### config.mk
export PLATFORM = asap7
export DESIGN_NAME = sequential_addsub
export DESIGN_NICKNAME = d
export VERILOG_FILES = /design/src/rtl/sequential_addsub.sv
export SDC_FILE = /design/constraint.sdc
export NUM_CORES = 1
export LEC_CHECK = 0
export ABC_AREA = 0
export BUFFER_PORTS_ARGS = -buffer_cell BUFx2_ASAP7_75t_R
export CAP_MARGIN = 20
export CORE_AREA = 1 1 9 9.2
export CORNER = BC
export CTS_CLUSTER_SIZE = 25
export DETAILED_ROUTE_END_ITERATION = 10
export DIE_AREA = 0 0 10 10.2
export PLACE_DENSITY = 0.6
export SLEW_MARGIN = 20
export SYNTH_ARGS = -nofsm -noshare
export SYNTH_HDL_FRONTEND = slang
export SYNTH_SLANG_ARGS = --single-unit
### constraint.sdc
# times in ps, capacitances in fF
create_clock -name clk -period 160 [get_ports clk]
set_clock_uncertainty 5 [all_clocks]
set_input_delay 8 -clock clk [delete_from_list [all_inputs] [get_ports clk]]
set_output_delay 8 -clock clk [all_outputs]
set_load 1 [all_outputs]
### src/rtl/sequential_addsub.sv
// sequential_addsub: iterative WIDTH-bit adder/subtractor using repeated XOR/AND carry
// propagation, one step per clock, finishing as soon as the carry vector is zero.
// Latency: N+1 cycles from accept to out_valid, where N is the number of nonzero-carry steps (0..WIDTH).
// Backpressure: in_ready only in IDLE; the result is held stable in DONE until out_ready.
//
// Ports:
//   clk, rst            clock and synchronous active-high reset (rst overrides everything)
//   in_valid/in_ready   operand handshake; a, b, sub are sampled on the accept edge only
//   out_valid/out_ready result handshake; sum, carry, overflow are valid with out_valid
//   sub                 0: a+b, 1: a-b computed as a + ~b + 1
//   carry               carry-out; in subtract mode 1 means no borrow (a >= b unsigned)
//   overflow            signed two's-complement overflow
// Optional feature macro SEQ_ADDSUB_CYCLES_EN adds output "cycles" holding N+1 for the
// result being presented (valid with out_valid, resets to 0).

module sequential_addsub #(
  parameter int WIDTH = 8
) (
  input  logic             clk,
  input  logic             rst,
  input  logic             in_valid,
  output logic             in_ready,
  input  logic [WIDTH-1:0] a,
  input  logic [WIDTH-1:0] b,
  input  logic             sub,
  output logic             out_valid,
  input  logic             out_ready,
  output logic [WIDTH-1:0] sum,
  output logic             carry,
  output logic             overflow
`ifdef SEQ_ADDSUB_CYCLES_EN
  ,
  output logic [$clog2(WIDTH+2)-1:0] cycles
`endif
);

  typedef enum logic [1:0] {
    IDLE = 2'd0,
    RUN  = 2'd1,
    DONE = 2'd2
  } state_t;

  state_t state, state_nxt;

  logic [WIDTH-1:0] acc;
  logic [WIDTH-1:0] cry;
  logic             cout;
  logic             a_msb;
  logic             b_msb;

  // Effective B operand (inverted for subtract) and the carry terms it produces.
  logic [WIDTH-1:0] be;
  logic [WIDTH-1:0] gen_load;
  logic [WIDTH-1:0] gen_step;

  assign be       = sub ? ~b : b;
  assign gen_load = a & be;
  assign gen_step = acc & cry;

  // State register
  always_ff @(posedge clk) begin
    if (rst) begin
      state <= IDLE;
    end else begin
      state <= state_nxt;
    end
  end

  // Next-state logic
  always_comb begin
    state_nxt = state;
    case (state)
      IDLE: if (in_valid)   state_nxt = RUN;
      RUN:  if (cry == '0)  state_nxt = DONE;
      DONE: if (out_ready)  state_nxt = IDLE;
      default:              state_nxt = IDLE;
    endcase
  end

  // Datapath. The "+1" of subtraction rides in as cry[0] on load, so the
  // same propagation loop handles both modes. Carries shifted out of the
  // top bit are folded into cout rather than kept in cry.
  always_ff @(posedge clk) begin
    if (rst) begin
      acc   <= '0;
      cry   <= '0;
      cout  <= 1'b0;
      a_msb <= 1'b0;
      b_msb <= 1'b0;
    end else begin
      case (state)
        IDLE: begin
          if (in_valid) begin
            acc   <= a ^ be;
            cry   <= {gen_load[WIDTH-2:0], sub};
            cout  <= gen_load[WIDTH-1];
            a_msb <= a[WIDTH-1];
            b_msb <= be[WIDTH-1];
          end
        end
        RUN: begin
          if (cry != '0) begin
            acc  <= acc ^ cry;
            cry  <= {gen_step[WIDTH-2:0], 1'b0};
            cout <= cout | gen_step[WIDTH-1];
          end
        end
        default: ;
      endcase
    end
  end

`ifdef SEQ_ADDSUB_CYCLES_EN
  localparam int CW = $clog2(WIDTH+2);
  logic [CW-1:0] cnt;

  // Starts at 1 on accept (the final RUN->DONE edge) and counts each carry step.
  always_ff @(posedge clk) begin
    if (rst) begin
      cnt <= '0;
    end else begin
      case (state)
        IDLE:    if (in_valid)  cnt <= CW'(1);
        RUN:     if (cry != '0) cnt <= cnt + CW'(1);
        default: ;
      endcase
    end
  end

  assign cycles = cnt;
`endif

  // Outputs are zero outside DONE so nothing partial is ever visible.
  always_comb begin
    in_ready  = (state == IDLE);
    out_valid = 1'b0;
    sum       = '0;
    carry     = 1'b0;
    overflow  = 1'b0;
    if (state == DONE) begin
      out_valid = 1'b1;
      sum       = acc;
      carry     = cout;
      overflow  = (a_msb == b_msb) && (acc[WIDTH-1] != a_msb);
    end
  end

endmodule

# Word level (Yosys, flattened, before mapping)
# Index checks and enable logic that the tools add are counted.
# W data, S select, Z words.
word_totals:
  mem_count: 0
  mem_bits_rw: 0
  elab_cells: 46
  romBits: 0
  inputBits: 21
  latchBits: 0
  register_bits: 21
  output_inout_bits: 12
classes:
  n_mux: 18
  n_eq_ne: 8
  shifts: 0
  n_div: 0
  magnitude_cmp: 0
  multipliers: 0
  n_addsub: 0
  reduce_logical: 8
  bitwise: 6
ops:
  columns: ["cell", "count"]
  rows:
  - ["$mux W8", 6]
  - ["$pmux W8 S2", 2]
  - ["$and A8 B8 Y8", 2]
  - ["$xor A8 B8 Y8", 2]
  - ["$logic_not A8 Y1", 1]
  - ["$ne A2 B2 Y1 const B", 4]
  - ["$not A8 Y8", 1]
  - ["$reduce_bool A8 Y1", 1]
  - ["$mux W2", 3]
  - ["$pmux W2 S3", 1]
  - ["$reduce_and A3 Y1", 2]
  - ["$mux W1", 5]
  - ["$eq A2 B1 Y1 const B", 1]
  - ["$eq A2 B2 Y1 const B", 1]
  - ["$logic_not A2 Y1", 1]
  - ["$pmux W1 S2", 1]
  - ["$reduce_and A2 Y1", 1]
  - ["$reduce_bool A2 Y1", 1]
  - ["$eq A1 B1 Y1", 1]
  - ["$logic_and A1 B1 Y1", 1]
  - ["$ne A1 B1 Y1", 1]
  - ["$or A1 B1 Y1", 1]

# Logic depth before layout (Yosys ltp)
# Gate-level depths: netlist of run 1.
logic_depth:
  depth_word: 5
  ltp_mapped: 6

# Worst setup path after synthesis of run 1
# Ideal clock, no wire load.
synth_timing:
  kind: "register to register"
  start: "register cry[5]"
  end: "register cry[5]"
  required_ps: 139.8
  setup_time_ps: 15.2
  period_less_slack_ps: 172.7
  stages_incl_launch_ff: 6
  slack_ps: -12.7
  arrival_time_ps: 152.5
  path_cell_list: "DFFHQNx1 -> AND4x2 -> AO211x2 -> BUFx6f -> AND2x2 -> OA211x2"
synth_between:
  elab_chain_len: 3
synth_rtl:
  columns: ["element", "line", "rtl"]
  rows:
  - ["start, declared", "46", "logic [WIDTH-1:0] cry;"]
  - ["start signal, assigned", "95", "cry <= {gen_load[WIDTH-2:0], sub};"]
  - ["start signal, assigned", "104", "cry <= {gen_step[WIDTH-2:0], 1'b0};"]
  - ["$reduce_bool A8 Y1", "102", "if (cry != '0) begin"]
  - ["$ne A2 B2 Y1 (no source line)", null, null]
  - ["$reduce_and A3 Y1 (no source line)", null, null]
# Every way passes these cells.
# A chain may end at the register's enable or synchronous reset.

# Worst setup path in the final report of run 1
layout_timing:
  start: "register state[0]"
  end: "output sum[6]"
layout_between:
  elab_chain_len: 2
layout_rtl:
  columns: ["element", "line", "rtl"]
  rows:
  - ["start, declared", "43", "state_t state, state_nxt;"]
  - ["start signal, assigned", "65", "state <= state_nxt;"]
  - ["$eq A2 B2 Y1", "140", "if (state == DONE) begin"]
  - ["$mux W8", "140", null]
  - ["end, declared", "28", "output logic [WIDTH-1:0] sum,"]
# Every way passes these cells.

==> impl_metrics.csv, run 1 <==
group,metric,value,unit
synthesis,synth_area,21.8,sq um
synthesis,synthSimpleGateAreaFrac,22.7,%
clocking,cts_inserted_buffers,3,
setup_path,worstPathArrival,159,ps
setup_path,r2r_slack,-9,ps
sta,finalSetupViolations,26,
power,swShare,33.8,%
place,dp_hpwl,361,microns
setup_path,worstReg2RegStart,"state[0]",
routing,wl_m2,191,microns
clocking,cts_root_buf,"BUFx2",
place,gp_congestion,0.526,
sta,final_max_slew_viol_count,0,
routing,routed_wl,499,microns
synthesis,synth_nets,176,
min_path,min_to,"cry[4]",
min_path,hold_path.class,"input port to register",
synthesis,synth_area_per_cell,0.141,sq um
synthesis,synthCells,155,
layout,num-nets-final,260,
clocking,cts.sinks,21,
grt,grt_max_degree,13,
setup_path,crit_chain,"BUFx6f -> BUFx6f -> NAND2x2 -> BUFx6f -> NOR2x1 -> BUFx3",
floorplan,boundaryPins,33,
status,violations,"negative setup slack",
sta,period_needed,172,ps
setup_path,critPathMaxStageDelay,41,ps
setup_path,startpoint_type,"register",
power,peakVddDrop,5.77,mV
min_path,min_from,"a[3]",
floorplan,die_area,102,sq um
setup_path,r2r_cells,7,
routing,routed.top_layer,"M5",
sta,tightest_slew,35.4,ps
synthesis,synth_warnings,1,
layout,layout_commonest_cell,"BUFx2",
power,power_density,26400,nW/um^2
routing,drtAntennaViolNets,0,
setup_path,crit_family,"buffers and inverters",
routing,drtIter0Drc,26,
sta,rsz0062_at_grt,"true",
clocking,cts.htree.levels,1,
routing,vias_per_cell,6.02,
grt,grt_pass1_wl,792,microns
floorplan,fp-row-count,30,
power,p_int,0.546,mW
setup_path,path_buf_inv,4,
grt,grt_overflow,0,
clocking,cts_tree,"done",
place,pre_cts_slack,-7.62,ps
status,status,"finished, violations left",
setup_path,endpoint_kind,"primary output",
synthesis,ys_ff_latch,21,
floorplan,core_area,64.3,sq um
setup_path,crit_slowest_cell,"DFFHQNx1",
power,p_sw,0.278,mW
synthesis,async_flop_share,0,%
sta,finalWorstSetupSlack,-12.1,ps
power,clkPwrFrac,16.6,%
synthesis,ys_types,31,
floorplan,die_y,10.2,microns
synthesis,synth_comb_area_leader,"compound AO/OA/AOI/OAI gates",
setup_path,r2r_end,"acc[0]",
grt,grt_pass1_vias,1722,
layout,area_growth,43.1,%
routing,drc,0,
setup_path,cp_max_fo,5,
setup_path,critPathKind,"register to primary output",
flow_run,drv_cap,0,
routing,routed-via-count,1794,
grt,grt_use_total,6.22,%
layout,drive_gt1_share,59.7,%
sta,slew_headroom,88.9,%
synthesis,ys.flop_type,"DFFHQNx1",
clocking,clkLatencyLatePin,37,ps
routing,wl_m3,246,microns
routing,wl_per_cell,1.67,microns
floorplan,die_width,10,microns
power,power.share.sequential,33.8,%
floorplan,start_util,33.9,%
synthesis,synth-compound-area-share,32.1,%
routing,dr_wl_m4,41,microns
setup_path,cp.required,147,ps
sta,fmax,5810,MHz
min_path,min_path_cells,4,
layout,mostFrequentLayoutCells,"BUFx2, BUFx3, DFFHQNx1",
routing,drt_first_pass_iters,3,
sta,hold_viol,0,
place,place_inst,264,
sta,hold_ws,0.346,ps
sta,post-route-period-util,108,%
setup_path,cp_common_cell,"BUFx6f",
synthesis,synth_fa_ha_area_share,0,%
place,io_buffer_count,32,
power,p_leak,20.9,nW
clocking,clockBufferDepth,2,
power,p_total,0.824,mW
synthesis,ys_seq_area_share,28.1,%
synthesis,synthXorXnorAreaFrac,10.3,%
layout,antenna_cells,0,
power,p_comb_share,49.6,%
clocking,clk_pin_slew,30,ps
layout,fin_cells,298,
==> Yosys cell counts, types with 4 or more instances <==
cell      number  area share [%]
NOR2x1        13             5.2
DFFHQNx1      21              28
OA21x2         8             3.7
OR4x1          6             2.8
AO21x1         5             2.0
AND3x1         9             3.6
OAI21x1        5             2.7
BUFx4f         4             2.1
INVx1          6             1.2
NAND2x1        9             3.6
AOI211x1      11             8.8
OA211x2       12             6.4
XOR2x2        13             9.6
==> flip-flops by register name, summed over array words and instances (netlist names) <==
register and count:
acc 8, cry 8, state 2, a_msb 1, b_msb 1, cout 1
==> metal layers <==
layer  global-route usage (%)  up-vias
M2                       13.5      952
M5                       2.57        0
M4                       1.32       19
M7                          0        -
M3                       12.7       90
M1                          -      733
M6                          0        0
==> worst min-delay path, cell delays in order <==
cell and delay, ps:
BUFx2 12, NAND2x1 8, OA21x2 15, AOI211x1 12
==> repair_timing <==
item                                   in CTS  in global routing
gates cloned                                2                  0
endpoints found under the hold margin      10                  0
setup buffers                              12                  5
gates resized for setup                    19                  3
pin swaps                                   8                  5
hold buffers                               13                  0
setup endpoints to repair                  24                 31
==> cell type report <==
class / count / area, sq um
tap: 60 / 1.75
clock buffer: 4 / 0.452
sequential: 21 / 6.12
inverter: 7 / 0.335
multi-input combinational: 118 / 14.7
fill: 325 / 33.1
timing repair buffer: 88 / 7.86
==> metrics by stage <==
step	TNS (ps)	area [sq um]	util, %
3_3_place_gp	-61.9	27.7	43.0
2_1_floorplan	-25.0	21.9	-
5_1_grt	-291	31.2	48.5
4_1_cts	-133	30.9	48.0
3_5_place_dp	-72.7	27.7	43.0
6_report	-177	31.2	48.5
==> how the worst max path moves through the flow <==
stage          startpoint     end  slack [ps]  depth (start not counted)
6_report         state[0]  sum[6]         -12                          6
5_1_grt          state[0]  sum[6]         -17                          6
4_1_cts          state[0]  sum[6]         -11                          6
3_5_place_dp       cry[4]  cry[1]          -8                          5
3_3_place_gp       cry[6]  cry[1]          -7                          5
2_1_floorplan      cry[5]  cry[5]          -9                          5
==> power groups by stage <==
stage	Clock [mW]	Combinational [mW]	Sequential (mW)
2_1_floorplan	0	0.260	0.292
3_3_place_gp	0	0.351	0.286
3_5_place_dp	0	0.350	0.286
4_1_cts	0.136	0.399	0.279
5_1_grt	0.142	0.422	0.281
6_report	0.137	0.408	0.279
==> cell families after synthesis <==
logic type | Yosys count
AO/OA/AOI/OAI | 52
AND/OR/NAND/NOR | 50
flip-flops | 21
buffers and inverters | 18
XOR/XNOR | 14
(Power assumes the default switching activity.)
==> run 2, diff against run 1 <==
--- a/config.mk
+++ b/config.mk
@@ -14,6 +14,8 @@
 export DETAILED_ROUTE_END_ITERATION = 10
 export DIE_AREA = 0 0 10 10.2
 export PLACE_DENSITY = 0.6
+export REMOVE_ABC_BUFFERS = 1
+export SKIP_CTS_REPAIR_TIMING = 1
 export SLEW_MARGIN = 20
 export SYNTH_ARGS = -nofsm -noshare
 export SYNTH_HDL_FRONTEND = slang
==> impl_metrics.csv, run 2 (synthesized netlist as in run 1, its figures left out) <==
group,metric,value,unit
status,status,"finished, violations left",
status,violations,"negative hold slack, negative setup slack",
grt,grt_overflow,0,
sta,final_max_slew_viol_count,0,
setup_path,worstPathArrival,171,ps
layout,drive_gt1_share,59.7,%
setup_path,crit_slowest_cell,"DFFHQNx1",
setup_path,cp.required,147,ps
floorplan,die_y,10.2,microns
clocking,clockBufferDepth,2,
place,gp_congestion,0.535,
sta,finalSetupViolations,30,
grt,grt_pass1_wl,730,microns
setup_path,startpoint_type,"register",
place,place_inst,265,
sta,post-route-period-util,115,%
clocking,cts_root_buf,"BUFx2",
routing,routed-via-count,1792,
power,power_density,25300,nW/um^2
floorplan,boundaryPins,33,
floorplan,fp-row-count,30,
routing,drtAntennaViolNets,0,
setup_path,endpoint_kind,"primary output",
layout,mostFrequentLayoutCells,"BUFx3, BUFx2, DFFHQNx1",
clocking,clkLatencyLatePin,35,ps
place,dp_hpwl,375,microns
setup_path,cp_common_cell,"BUFx3",
routing,routed_wl,505,microns
layout,area_growth,42.5,%
sta,finalWorstSetupSlack,-24.2,ps
grt,grt_max_degree,14,
clocking,cts.sinks,21,
layout,fin_cells,296,
layout,num-nets-final,258,
sta,slew_headroom,87.9,%
clocking,cts.htree.levels,1,
clocking,cts_tree,"done",
grt,grt_use_total,5.71,%
layout,fillers,321,
flow_run,drv_cap,0,
grt,grt.m2_usage,13.0,%
sta,hold_viol,1,
sta,fmax,5430,MHz
clocking,cts_inserted_buffers,3,
routing,drt_first_pass_iters,4,
power,p_leak,21.4,nW
setup_path,crit_chain,"INVx2 -> BUFx6f -> NAND2x2 -> BUFx3 -> NOR2x1 -> BUFx3",
setup_path,critPathKind,"register to primary output",
floorplan,core_area,64.3,sq um
floorplan,die_area,102,sq um
place,pre_cts_slack,-4.29,ps
clocking,clk_pin_slew,28,ps
layout,antenna_cells,0,
routing,vias_per_cell,6.05,
power,peakVddDrop,6.17,mV
sta,period_needed,184,ps
floorplan,die_width,10,microns
layout,layout_commonest_cell,"BUFx3",
grt,use_m4,2.16,%
sta,tightest_slew,38.7,ps
routing,drc,0,
setup_path,cp_max_fo,6,
setup_path,critPathMaxStageDelay,51,ps
routing,wl_per_cell,1.71,microns
grt,grt_most_used_layer,"M2",
routing,drtIter0Drc,13,
min_path,hold_path.class,"input port to register",
grt,grt_use_m3,11.4,%
grt,grt_pass1_vias,1586,
sta,hold_ws,-0.141,ps
place,io_buffer_count,32,
floorplan,start_util,33.9,%
sta,rsz0062_at_grt,"true",
layout,top_regs,"acc: 8 flops, cry: 8 flops, state: 2 flops",
## run 2: cell types whose count changed in the layout (fill, tap and decap cells not counted), sizes merged
cell  before  now
BUF       92   90
## run 2: final cells by class
type	count	area, sq um	area share, %
tap	60	1.75	5.63
clock buffer	4	0.292	0.939
sequential	21	6.14	19.8
timing repair buffer	86	7.83	25.2
multi-input combinational	118	14.7	47.4
inverter	7	0.321	1.03
## run 2: path summary, 6_finish.rpt
| check | depth (start not counted) | endpoint | start | slack, ps |
|---|---|---|---|---|
| worst max register to register | 6 | acc[2] | state[0] | -14 |
| worst max-delay path | 6 | sum[2] | state[1] | -24 |
| worst min-delay path | 4 | state[1] | out_ready | -0.1 |
| worst min register to register | 1 | cout | cout | 37 |
## run 2: critical path, delay by kind of cell (launching register included)
kind                   cells  cell delay [ps]
buffers and inverters      4               60
and+or+nand+nor            2               24
DFF                        1               51
## run 2: per-stage QoR
step / instance area (sq um) / setup TNS [ps] / power (mW) / hold slack [ps] / utilization (%)
2_1_floorplan: 20.6 / -535 / 0.518 / -2.27 / -
3_3_place_gp: 27.4 / -51.8 / 0.627 / 19.2 / 42.6
3_5_place_dp: 27.4 / -48.5 / 0.628 / 19.0 / 42.6
4_1_cts: 27.7 / -363 / 0.717 / -20.3 / 43.0
5_1_grt: 31.1 / -531 / 0.807 / -0.00410 / 48.3
6_report: 31.1 / -398 / 0.784 / -0.141 / 48.3
## run 2: per-layer routing
metal	share of wire, %	routed length (microns)
M2	42	211
M3	48	243
M4	8.1	41
M5	1.6	8
M6	0	0
M7	0	0
## run 2: where the power goes
group	switching [mW]	internal, mW
sequential	0.0305	0.252
clock	0.0623	0.0336
combinational	0.180	0.226
total	0.272	0.512
==> run 3, diff against run 2 <==
--- a/config.mk
+++ b/config.mk
@@ -15,6 +15,7 @@
 export DIE_AREA = 0 0 10 10.2
 export PLACE_DENSITY = 0.6
 export REMOVE_ABC_BUFFERS = 1
+export SETUP_SLACK_MARGIN = 15.0
 export SKIP_CTS_REPAIR_TIMING = 1
 export SLEW_MARGIN = 20
 export SYNTH_ARGS = -nofsm -noshare
==> impl_metrics.csv, run 3 (synthesized netlist as in run 1, its figures left out) <==
group,metric,value,unit
clocking,cts_root_buf,"BUFx2",
layout,multi_input_area,14.7,sq um
setup_path,cp_common_cell,"BUFx3",
setup_path,r2r_end,"acc[2]",
min_path,min_path_cells,4,
floorplan,die_y,10.2,microns
setup_path,critPathKind,"register to primary output",
sta,fmax,5420,MHz
routing,drt_first_pass_iters,4,
setup_path,worstPathArrival,172,ps
setup_path,r2r_cells,6,
sta,final_max_slew_viol_count,0,
clocking,clkLatencyLatePin,35,ps
routing,drtAntennaViolNets,0,
layout,num-nets-final,258,
layout,layout_commonest_cell,"BUFx3",
sta,finalSetupViolations,30,
grt,grt_pass1_vias,1586,
place,placed_area,27.4,sq um
power,swShare,34.7,%
clocking,cts_inserted_buffers,3,
sta,rsz0062_at_grt,"true",
power,power.share.sequential,36.0,%
grt,grt_use_total,5.71,%
place,gp_congestion,0.535,
setup_path,cp.required,147,ps
setup_path,endpoint_kind,"primary output",
place,dp_hpwl,375,microns
sta,hold_viol,1,
power,p_sw,0.272,mW
place,pre_cts_slack,-4.29,ps
setup_path,crit_chain,"INVx2 -> BUFx6f -> NAND2x2 -> BUFx3 -> NOR2x1 -> BUFx3",
setup_path,r2r_slack,-14,ps
status,status,"finished, violations left",
sta,tightest_slew,38.2,ps
setup_path,path_buf_inv,4,
place,io_buffer_count,32,
grt,grt_max_degree,14,
setup_path,worstReg2RegStart,"state[0]",
floorplan,fp-row-count,30,
routing,drc,0,
floorplan,start_util,33.9,%
routing,routed-via-count,1804,
sta,hold_ws,-0.0402,ps
min_path,min_from,"out_ready",
clocking,cts.sinks,21,
grt,grt_overflow,0,
grt,grt_pass1_wl,730,microns
flow_run,drv_cap,0,
routing,drtIter0Drc,19,
power,p_int,0.513,mW
status,violations,"negative hold slack, negative setup slack",
power,peakVddDrop,6.17,mV
floorplan,core_area,64.3,sq um
layout,top_regs,"acc: 8 flops, cry: 8 flops, state: 2 flops",
routing,vias_per_cell,6.09,
routing,routed_wl,504,microns
layout,design_area,31.1,sq um
floorplan,boundaryPins,33,
power,p_comb_share,51.8,%
setup_path,startpoint_type,"register",
sta,finalWorstSetupSlack,-24.6,ps
sta,post-route-period-util,115,%
clocking,cts_tree,"done",
setup_path,critPathMaxStageDelay,51,ps
clocking,cts.htree.levels,1,
floorplan,die_width,10,microns
layout,fillers,320,
min_path,hold_path.class,"input port to register",
setup_path,crit_family,"buffers and inverters",
setup_path,crit_slowest_cell,"DFFHQNx1",
sta,slew_headroom,88.1,%
setup_path,cp_max_fo,6,
floorplan,die_area,102,sq um
power,p_leak,21.4,nW
min_path,min_to,"state[1]",
power,power_density,25300,nW/um^2
sta,period_needed,185,ps
routing,wl_per_cell,1.70,microns
layout,area_growth,42.5,%
clocking,clockBufferDepth,2,
power,clkPwrFrac,12.2,%
layout,drive_gt1_share,59.7,%
layout,antenna_cells,0,
clocking,clk_pin_slew,27,ps
layout,seqCellArea,6.14,sq um
layout,mostFrequentLayoutCells,"BUFx3, BUFx2, DFFHQNx1",
## run 3: worst reg2reg max path: stages (launching register included)
cell and delay, ps:
DFFHQNx2 55, BUFx3 19, AND2x4 16, NAND2x2 13, BUFx6f 19, OA211x2 26, AOI211x1 11
## run 3: power groups by stage
stage	clock network (mW)	registers [mW]	logic [mW]
2_1_floorplan	0	0.298	0.221
3_3_place_gp	0	0.289	0.338
3_5_place_dp	0	0.289	0.338
4_1_cts	0.0963	0.281	0.339
5_1_grt	0.100	0.285	0.422
6_report	0.0957	0.283	0.407
## run 3: final cells by class
cell class                      instances  share of cell area, %
Tap cell                               60                   5.63
Timing Repair Buffer                   86                   25.2
Inverter                                7                   1.03
Multi-Input combinational cell        118                   47.4
Sequential cell                        21                   19.8
Clock buffer                            4                  0.939
## run 3: worst max-delay path by stage
stage	start	endpoint	slack, ps	cells past startpoint
2_1_floorplan	state[0]	cry[5]	-37	4
3_3_place_gp	state[0]	acc[7]	-4	5
3_5_place_dp	state[0]	acc[7]	-4	5
4_1_cts	state[0]	sum[0]	-37	5
5_1_grt	state[1]	sum[2]	-29	6
6_report	state[1]	sum[2]	-25	6
## run 3: metal layers
metal / vias to the layer above / GRT usage [%] / wire [microns]
M6: 0 / 0 / 0
M5: 0 / 0.943 / 8
M4: 15 / 2.16 / 46
M2: 967 / 13.0 / 205
M1: 729 / - / -
M3: 93 / 11.4 / 242
M7: - / 0 / 0
## run 3: per-stage QoR
step / power, mW / std cells / util, % / setup TNS, ps
2_1_floorplan: 0.518 / 144 / - / -535
3_3_place_gp: 0.627 / 265 / 42.6 / -51.8
3_5_place_dp: 0.628 / 265 / 42.6 / -48.5
4_1_cts: 0.717 / 269 / 43.0 / -363
5_1_grt: 0.808 / 296 / 48.3 / -533
6_report: 0.785 / 296 / 48.3 / -402
